### src/rtl/port_packet_buffer.sv
// port_packet_buffer: per-output-port packet buffer behind the packet receiver.
// The receiver stages bytes into the current write slot and commits each packet
// with a winc pulse. Committed packets are replayed in arrival order as a
// valid/ready byte stream toward the output port.
//
// Ports:
//   clk1      clock; all state updates on the rising edge
//   rst       asynchronous active-low reset
//   wdata     byte to write into the current write slot
//   waddr     byte offset within the current write slot
//   wen       byte write strobe
//   winc      one-cycle commit pulse that closes the current packet
//   wfull     registered: every slot holds a committed packet
//   data_o    output byte
//   valid_o   data_o is valid
//   ready_i   consumer accepts data_o
//   last_o    data_o is the final byte of its packet
//   drop_cnt  commits rejected while full, saturating at 255
module port_packet_buffer #(
  parameter int unsigned PTR_IN_SZ = 4,
  parameter int unsigned UWIDTH    = 8,
  parameter int unsigned NSLOT     = 2
) (
  input  logic                 clk1,
  input  logic                 rst,
  input  logic [UWIDTH-1:0]    wdata,
  input  logic [PTR_IN_SZ-1:0] waddr,
  input  logic                 wen,
  input  logic                 winc,
  output logic                 wfull,
  output logic [UWIDTH-1:0]    data_o,
  output logic                 valid_o,
  input  logic                 ready_i,
  output logic                 last_o,
  output logic [7:0]           drop_cnt
);

  localparam int unsigned DEPTH = 1 << PTR_IN_SZ;
  localparam int unsigned SW    = $clog2(NSLOT);
  localparam int unsigned LW    = PTR_IN_SZ + 1;
  localparam int unsigned CW    = $clog2(NSLOT + 1);

  typedef enum logic [1:0] {
    IDLE  = 2'd0,
    FETCH = 2'd1,
    SEND  = 2'd2
  } state_t;

  // Packet storage and per-slot bookkeeping
  logic [UWIDTH-1:0]    mem [NSLOT][DEPTH];
  logic [LW-1:0]        len [NSLOT];
  logic [NSLOT-1:0]     full;
  logic [SW-1:0]        wsel;
  logic [SW-1:0]        rsel;
  logic [CW-1:0]        occ;
  logic [PTR_IN_SZ-1:0] rptr;
  state_t               state;

  logic                 rel_c;
  logic                 wr_ok_c;
  logic                 commit_c;
  logic                 drop_c;
  logic                 wr_c;
  logic [SW-1:0]        rsel_nxt_c;
  logic [PTR_IN_SZ-1:0] rptr_nxt_c;
  logic [LW-1:0]        last_idx_c;
  logic [CW-1:0]        occ_nxt_c;

  // Handshake/commit decode shared by the write side and the reader
  always_comb begin
    rel_c      = 1'b0;
    wr_ok_c    = 1'b0;
    commit_c   = 1'b0;
    drop_c     = 1'b0;
    wr_c       = 1'b0;
    rsel_nxt_c = rsel + SW'(1);
    rptr_nxt_c = rptr + PTR_IN_SZ'(1);
    last_idx_c = len[rsel] - LW'(1);
    occ_nxt_c  = occ;

    // Final-byte handshake frees slot rsel this cycle.
    rel_c = (state == SEND) && valid_o && ready_i && last_o;
    // A release in the same cycle frees the slot that a commit would land in
    // (wsel == rsel when every slot is full), so the commit is accepted.
    wr_ok_c  = !wfull || rel_c;
    commit_c = winc && wr_ok_c;
    drop_c   = winc && !wr_ok_c;
    wr_c     = wen && wr_ok_c;

    occ_nxt_c = occ + CW'(commit_c) - CW'(rel_c);
  end

  // Byte storage; contents are don't-care after reset
  always_ff @(posedge clk1) begin
    if (wr_c) begin
      mem[wsel][waddr] <= wdata;
    end
  end

  // Write side: slot occupancy, lengths, write pointer, wfull and drop counter
  always_ff @(posedge clk1 or negedge rst) begin
    if (!rst) begin
      full     <= '0;
      wsel     <= '0;
      occ      <= '0;
      wfull    <= 1'b0;
      drop_cnt <= '0;
      for (int i = 0; i < int'(NSLOT); i++) begin
        len[i] <= '0;
      end
    end else begin
      // Release before commit so a same-slot commit wins.
      if (rel_c) begin
        full[rsel] <= 1'b0;
      end
      if (commit_c) begin
        full[wsel] <= 1'b1;
        len[wsel]  <= {1'b0, waddr} + LW'(1);
        wsel       <= wsel + SW'(1);
      end
      if (drop_c && (drop_cnt != 8'hFF)) begin
        drop_cnt <= drop_cnt + 8'd1;
      end
      occ   <= occ_nxt_c;
      wfull <= (occ_nxt_c == CW'(NSLOT));
    end
  end

  // Read FSM: fetch first byte, then stream with a one-byte prefetch
  always_ff @(posedge clk1 or negedge rst) begin
    if (!rst) begin
      state   <= IDLE;
      rsel    <= '0;
      rptr    <= '0;
      data_o  <= '0;
      valid_o <= 1'b0;
      last_o  <= 1'b0;
    end else begin
      case (state)
        IDLE: begin
          if (full[rsel]) begin
            state <= FETCH;
          end
        end
        FETCH: begin
          rptr    <= '0;
          data_o  <= mem[rsel][0];
          last_o  <= (len[rsel] == LW'(1));
          valid_o <= 1'b1;
          state   <= SEND;
        end
        SEND: begin
          if (valid_o && ready_i) begin
            if (last_o) begin
              valid_o <= 1'b0;
              last_o  <= 1'b0;
              rsel    <= rsel_nxt_c;
              state   <= full[rsel_nxt_c] ? FETCH : IDLE;
            end else begin
              rptr   <= rptr_nxt_c;
              data_o <= mem[rsel][rptr_nxt_c];
              last_o <= ({1'b0, rptr_nxt_c} == last_idx_c);
            end
          end
        end
        default: begin
          state <= IDLE;
        end
      endcase
    end
  end

endmodule

### config.mk
export PLATFORM = ihp-sg13g2
export DESIGN_NAME = port_packet_buffer
export DESIGN_NICKNAME = d
export VERILOG_FILES = /design/src/rtl/port_packet_buffer.sv
export SDC_FILE = /design/constraint.sdc
export NUM_CORES = 1
export LEC_CHECK = 0
export CORE_ASPECT_RATIO = 0.7
export CORE_MARGIN = 20
export CORE_UTILIZATION = 62
export DETAILED_ROUTE_END_ITERATION = 16
export DONT_BUFFER_PORTS = 1
export PLACE_DENSITY = 0.82
export SLEW_MARGIN = 20
export SYNTH_ARGS = -nofsm -noshare
export SYNTH_HDL_FRONTEND = slang
export SYNTH_SLANG_ARGS = --single-unit
### constraint.sdc
create_clock -name clk1 -period 1.8 [get_ports clk1]
set_input_delay 0.36 -clock clk1 [delete_from_list [all_inputs] [get_ports clk1]]
set_output_delay 0.36 -clock clk1 [all_outputs]
set_load 0.02 [all_outputs]
==> impl_metrics.py, run 1 <==
metrics = {
    "status": {
        "status": "complete, no violations",
    },
    "yosys": {
        "synth.avg_cell_area_sq_um": 23.8,
        "synth_cells": 1095,
        "synth_comb_area_leader": "multiplexers",
        "synth_seq_area_share": 0.557,
        "synth-seq-cells": 297,
        "synth_mux_area_frac": 0.285,
        "synth_top_flop_cell": "dfrbpq_1",
        "ys_types": 34,
        "synth_area_sq_mm": 0.0261,
        "ys_warn_count": 1,
        "synth_compound_area_frac": 0.0339,
        "synthXorXnorAreaFrac": 0.0111,
        "synth-simple-area-share": 0.0694,
    },
    "flow_run": {
        "cap_violations": 0,
    },
    "layout": {
        "fillCellCount": 1554,
        "multi_input_area_sq_mm": 0.0104,
        "fin_nets": 1399,
        "area_growth_pct": 14.5,
        "antenna_cells": 0,
        "fin_util": 0.734,
        "regArea_sq_mm": 0.0145,
        "mostFrequentLayoutCell": "mux2_1",
        "drive_gt1_frac": 0.0715,
        "mostFrequentLayoutCells": "mux2_1 (303), dfrbpq_1 (297), tiehi (256), buf_1 (61), mux4_1 (51)",
    },
    "clocking": {
        "cts_buffers": 47,
        "h-tree-depth": 3,
        "root_buffer": "buf_8",
        "insertion_delay_ps": 310,
        "clock_tree.buffer_depth": 3,
        "clk_pin_slew_ps": 30,
        "tritoncts": "done",
        "cts.sinks": 297,
    },
    "setup_path": {
        "r2r_setup_slack_ps": 110,
        "ff2ff_path_depth": 8,
        "critPathLaunch": "state[0]",
        "cp_slowest_cell": "dfrbpq_1",
        "cp_top_family": "simple AND/OR/NAND/NOR gates",
        "cp_cell_sequence": "nand2b_2, nor3_2, o21ai_1, buf_1, nor3_2, nand2_1, buf_4, mux2_1",
        "worstSetupPathType": "flip-flop to flip-flop",
        "cp-end-kind": "flip-flop",
        "cp.required_ps": 1980,
        "worstSetupStartpointType": "flip-flop",
        "r2r-end": "mem[0][59]",
        "slowest_delay_ps": 220,
        "cp.buffers_inverters": 2,
        "path_common_cell": "nor3_2",
        "cp_data_arrival_time_ps": 1880,
        "crit_fanout": 8,
        "rr_startpoint": "state[0]",
    },
    "route": {
        "viasPerCell": 6.40,
        "drt-metal2-wl_um": 22600,
        "drt_iter0_drc": 458,
        "top_layer": "Metal5",
        "postRouteAntennaNets": 0,
        "wl_um": 48000,
        "drc": 0,
        "wl_metal4_um": 1500,
        "first_pass_iters": 4,
        "vias": 8853,
        "wl_metal3_um": 23600,
        "wl_per_cell_um": 34.7,
    },
    "global_routing": {
        "antenna_found_initial": 0,
        "grt_pass1_wl_um": 72500,
        "grt-ovfl-total": 0,
        "grt_max_degree": 42,
        "grt_pass1_vias": 9557,
        "track_usage": 0.105,
    },
    "die": {
        "ios": 36,
        "dieArea_sq_mm": 0.0604,
        "die_w_um": 285,
        "core_sq_mm": 0.0407,
        "rows": 44,
        "start_util": 0.641,
        "n_tap_cell": 0,
        "die_h_um": 212,
    },
    "sta": {
        "drv_fanout": 0,
        "hold_viol": 0,
        "worst_pin_slew_ps": 431,
        "min_period_ps": 1690,
        "max_freq_mhz": 591,
        "fin_skew_ps": 11.8,
        "drv_slew": 0,
        "relSlewSlack": 0.828,
        "rsz0062_at_grt": "no",
        "fin_hold_ws_ps": 140,
        "period_share": 0.939,
        "final.setup.tns_ps": 0,
        "finalSetupViolations": 0,
    },
    "pwr": {
        "p_leak_nw": 909,
        "irDropWorstVdd_mv": 8.20,
        "powerDensity_mw_per_mm2": 759,
        "p_total_mw": 22.7,
    },
    "min_path": {
        "hold_depth": 1,
        "hold_class": "input port to flip-flop",
        "hp-start": "waddr[0]",
        "hold_end": "len[0]",
    },
    "place": {
        "portBuffers": 0,
        "gp_congestion": 0.510,
        "hpwlAfterDp_um": 35000,
    },
}
## Yosys cell counts, types with 18 or more instances
library cell	instances	share of area
a21oi_1	23	0.0080
and2_1	18	0.0063
buf_1	66	0.018
buf_2	34	0.012
dfrbpq_1	297	0.56
inv_1	19	0.0040
mux2_1	303	0.21
mux4_1	51	0.074
nand2_1	45	0.013
nand3_1	23	0.0080
nor2_1	32	0.0089
nor3_1	26	0.0090
o21ai_1	35	0.012
## state kept, by name, indices dropped and copies added, names as in the netlist
name / flops
wfull: 1
valid_o: 1
state: 2
data_o: 8
full: 2
len: 10
wsel: 1
occ: 2
drop_cnt: 8
last_o: 1
mem: 256
rsel: 1
rptr: 4
## worst reg2reg max path, stage delays in order (launching register included)
cell and delay [ps]:
dfrbpq_1 220, nand2b_2 170, nor3_2 120, o21ai_1 100, buf_1 190, nor3_2 220, nand2_1 210, buf_4 170
mux2_1 150
## routing by layer
metal	global-route usage	vias to the layer above
Metal5	0.00148	-
Metal4	0.00380	12
Metal3	0.189	228
Metal2	0.230	4085
Metal1	-	4528
## how the worst max path moves through the flow
stage,to,cells after the start
2_1_floorplan,mem[0][112],8
3_3_place_gp,data_o[5],7
3_5_place_dp,mem[0][109],7
4_1_cts,data_o[5],7
5_1_grt,mem[1][39],7
6_report,mem[0][59],8
## timing repair
item	4_1_cts	5_1_grt
hold endpoints to repair	0	0
hold buffers	0	0
gates resized for setup	0	5
setup buffers	0	4
endpoints found under the setup margin	0	54
## where the power goes
group	switching (mW)	internal, mW	total, mW
Sequential	1.11	12.8	13.9
Combinational	1.10	2.08	3.17
Clock	1.92	3.67	5.59
Total	4.13	18.6	22.7
## per-stage QoR
| stage | area [sq um] | setup WS [ps] | instances |
|---|---|---|---|
| 3_3_place_gp | 27700 | 95.1 | 1329 |
| 5_1_grt | 29900 | 6.43 | 1384 |
| 3_5_place_dp | 27700 | 78.8 | 1329 |
| 6_report | 29900 | 109 | 1384 |
| 2_1_floorplan | 28000 | 378 | 1350 |
| 4_1_cts | 29800 | 81.2 | 1380 |
## cells by family after synthesis
family / after synthesis
mux: 354
flops: 297
compound gates: 86
xor+xnor: 20
simple gates: 203
other cells: 1
buf+inv: 134
## final cells by class
type | instances | share of cell area
sequential | 297 | 0.487
multi-input combinational | 663 | 0.350
clock buffer | 50 | 0.0693
tie | 256 | 0.0622
timing repair buffer | 98 | 0.0283
inverter | 19 | 0.00346
clock inverter | 1 | 0.000182
(Power assumes the default switching activity.)
==> inputs of run 2 (changes only) <==
--- a/config.mk
+++ b/config.mk
@@ -5,12 +5,14 @@
 export SDC_FILE = /design/constraint.sdc
 export NUM_CORES = 1
 export LEC_CHECK = 0
+export CELL_PAD_IN_SITES_DETAIL_PLACEMENT = 0
+export CELL_PAD_IN_SITES_GLOBAL_PLACEMENT = 2
 export CORE_ASPECT_RATIO = 0.7
 export CORE_MARGIN = 20
-export CORE_UTILIZATION = 62
+export CORE_UTILIZATION = 47
 export DETAILED_ROUTE_END_ITERATION = 16
 export DONT_BUFFER_PORTS = 1
-export PLACE_DENSITY = 0.82
+export PLACE_DENSITY_LB_ADDON = 0.1
 export SLEW_MARGIN = 20
 export SYNTH_ARGS = -nofsm -noshare
 export SYNTH_HDL_FRONTEND = slang
==> impl_metrics.py, run 2 (same netlist as run 1, synthesis figures left out) <==
metrics = {
    "sta": {
        "rsz0062_at_grt": "no",
        "min_period_ps": 1700,
        "fin_skew_ps": 12.6,
        "hold_viol": 0,
        "worst_pin_slew_ps": 402,
        "drv_fanout": 0,
        "period_share": 0.943,
        "fin_hold_ws_ps": 180,
        "final.setup.tns_ps": 0,
        "drv_slew": 0,
        "max_freq_mhz": 589,
        "finalSetupViolations": 0,
        "relSlewSlack": 0.840,
    },
    "clocking": {
        "root_buffer": "buf_16",
        "cts.sinks": 297,
        "cts_buffers": 47,
        "insertion_delay_ps": 270,
        "h-tree-depth": 3,
        "cts_hold_buffers": 0,
        "tritoncts": "done",
        "clk_pin_slew_ps": 30,
        "clock_tree.buffer_depth": 3,
    },
    "setup_path": {
        "ff2ff_path_depth": 7,
        "worstSetupPathType": "flip-flop to flip-flop",
        "worst-path-stages": 7,
        "slowest_delay_ps": 290,
        "cp_data_arrival_time_ps": 1850,
        "cp_cell_sequence": "buf_2, buf_1, nand2b_1, o21ai_1, a221oi_1, o21ai_1, o21ai_1",
        "cp_top_family": "compound AO/OA/AOI/OAI gates",
        "worstSetupStartpointType": "flip-flop",
        "cp_slowest_cell": "dfrbpq_1",
        "crit_fanout": 8,
        "cp.buffers_inverters": 2,
        "cp-end-kind": "flip-flop",
        "cp.required_ps": 1950,
        "path_common_cell": "o21ai_1",
    },
    "status": {
        "status": "complete, no violations",
    },
    "die": {
        "core_sq_mm": 0.0542,
        "dieArea_sq_mm": 0.0763,
        "n_tap_cell": 0,
        "ios": 36,
        "die_w_um": 322,
        "die_h_um": 237,
        "start_util": 0.481,
        "rows": 51,
    },
    "min_path": {
        "hold_class": "input port to flip-flop",
        "hold_depth": 1,
    },
    "route": {
        "postRouteAntennaNets": 0,
        "drt_iter0_drc": 392,
        "vias": 8623,
        "wl_per_cell_um": 37.3,
        "wl_um": 51500,
        "viasPerCell": 6.24,
        "first_pass_iters": 4,
        "drc": 0,
    },
    "place": {
        "portBuffers": 0,
        "gp_congestion": 0.464,
        "hpwlAfterDp_um": 37700,
        "dp.cells": 1327,
    },
    "layout": {
        "drive_gt1_frac": 0.0775,
        "largest_reg_flops": 256,
        "fin_util": 0.555,
        "mostFrequentLayoutCells": "mux2_1 (303), dfrbpq_1 (297), tiehi (256), mux4_1 (51), buf_16 (50)",
        "fin_cells": 1381,
        "mostFrequentLayoutCell": "mux2_1",
        "area_growth_pct": 15.2,
        "regMostFlops": "mem",
        "fillCellCount": 2734,
        "fin_nets": 1396,
        "reg.largest.list": "mem: 256 flops, len: 10 flops",
        "antenna_cells": 0,
    },
    "global_routing": {
        "grt-ovfl-total": 0,
        "antenna_found_initial": 0,
        "track_usage": 0.0895,
        "grt_pass1_vias": 9726,
        "grt_max_degree": 42,
        "grt_pass1_wl_um": 75900,
    },
    "flow_run": {
        "cap_violations": 0,
    },
    "pwr": {
        "p_leak_nw": 1720,
        "p_total_mw": 23.1,
        "powerDensity_mw_per_mm2": 769,
        "irDropWorstVdd_mv": 7.97,
    },
}
## run 2: where the power goes
| group | switching [mW] | internal [mW] |
|---|---|---|
| Clock | 2.03 | 4.04 |
| Sequential | 1.09 | 12.8 |
| Combinational | 1.07 | 2.07 |
## run 2: metrics by stage
step | setup slack [ps] | instance area [sq um]
final | 102 | 30100
after global routing | 1.37 | 30100
after CTS | 23.4 | 30000
after detailed placement | 35.6 | 27800
after global placement | 39.0 | 27800
after floorplan | 378 | 28000
## run 2: repair_timing
action | CTS | global route
gates resized for setup | 0 | 4
setup buffers | 0 | 3
setup endpoints to repair | 0 | 18
## run 2: final timing paths
path / from / end / slack [ps]
max in group asynchronous: rst / data_o[6] / 1560
hold / removal: waddr[0] / len[5] / 180
min in group asynchronous: rst / drop_cnt[2] / 200
setup / recovery: rptr[1] / data_o[1] / 100
hold reg to reg: occ[1] / occ[1] / 280
setup reg to reg: rptr[1] / data_o[1] / 100
## run 2: per-layer routing
metal / global-route usage / vias to the layer above / routed length [um]
Metal2: 0.190 / 4025 / 24100
Metal3: 0.169 / 68 / 27000
Metal5: 0 / - / 10
Metal1: - / 4528 / -
Metal4: 0 / 2 / 436
## run 2: cell type report
type | count | area (sq um) | area share
Timing Repair Buffer | 95 | 855 | 0.0284
Tie cell | 256 | 1860 | 0.0618
Clock inverter | 1 | 5.44 | 0.000181
Inverter | 19 | 103 | 0.00344
Multi-Input combinational cell | 663 | 10400 | 0.347
Sequential cell | 297 | 14500 | 0.484
Clock buffer | 50 | 2270 | 0.0754
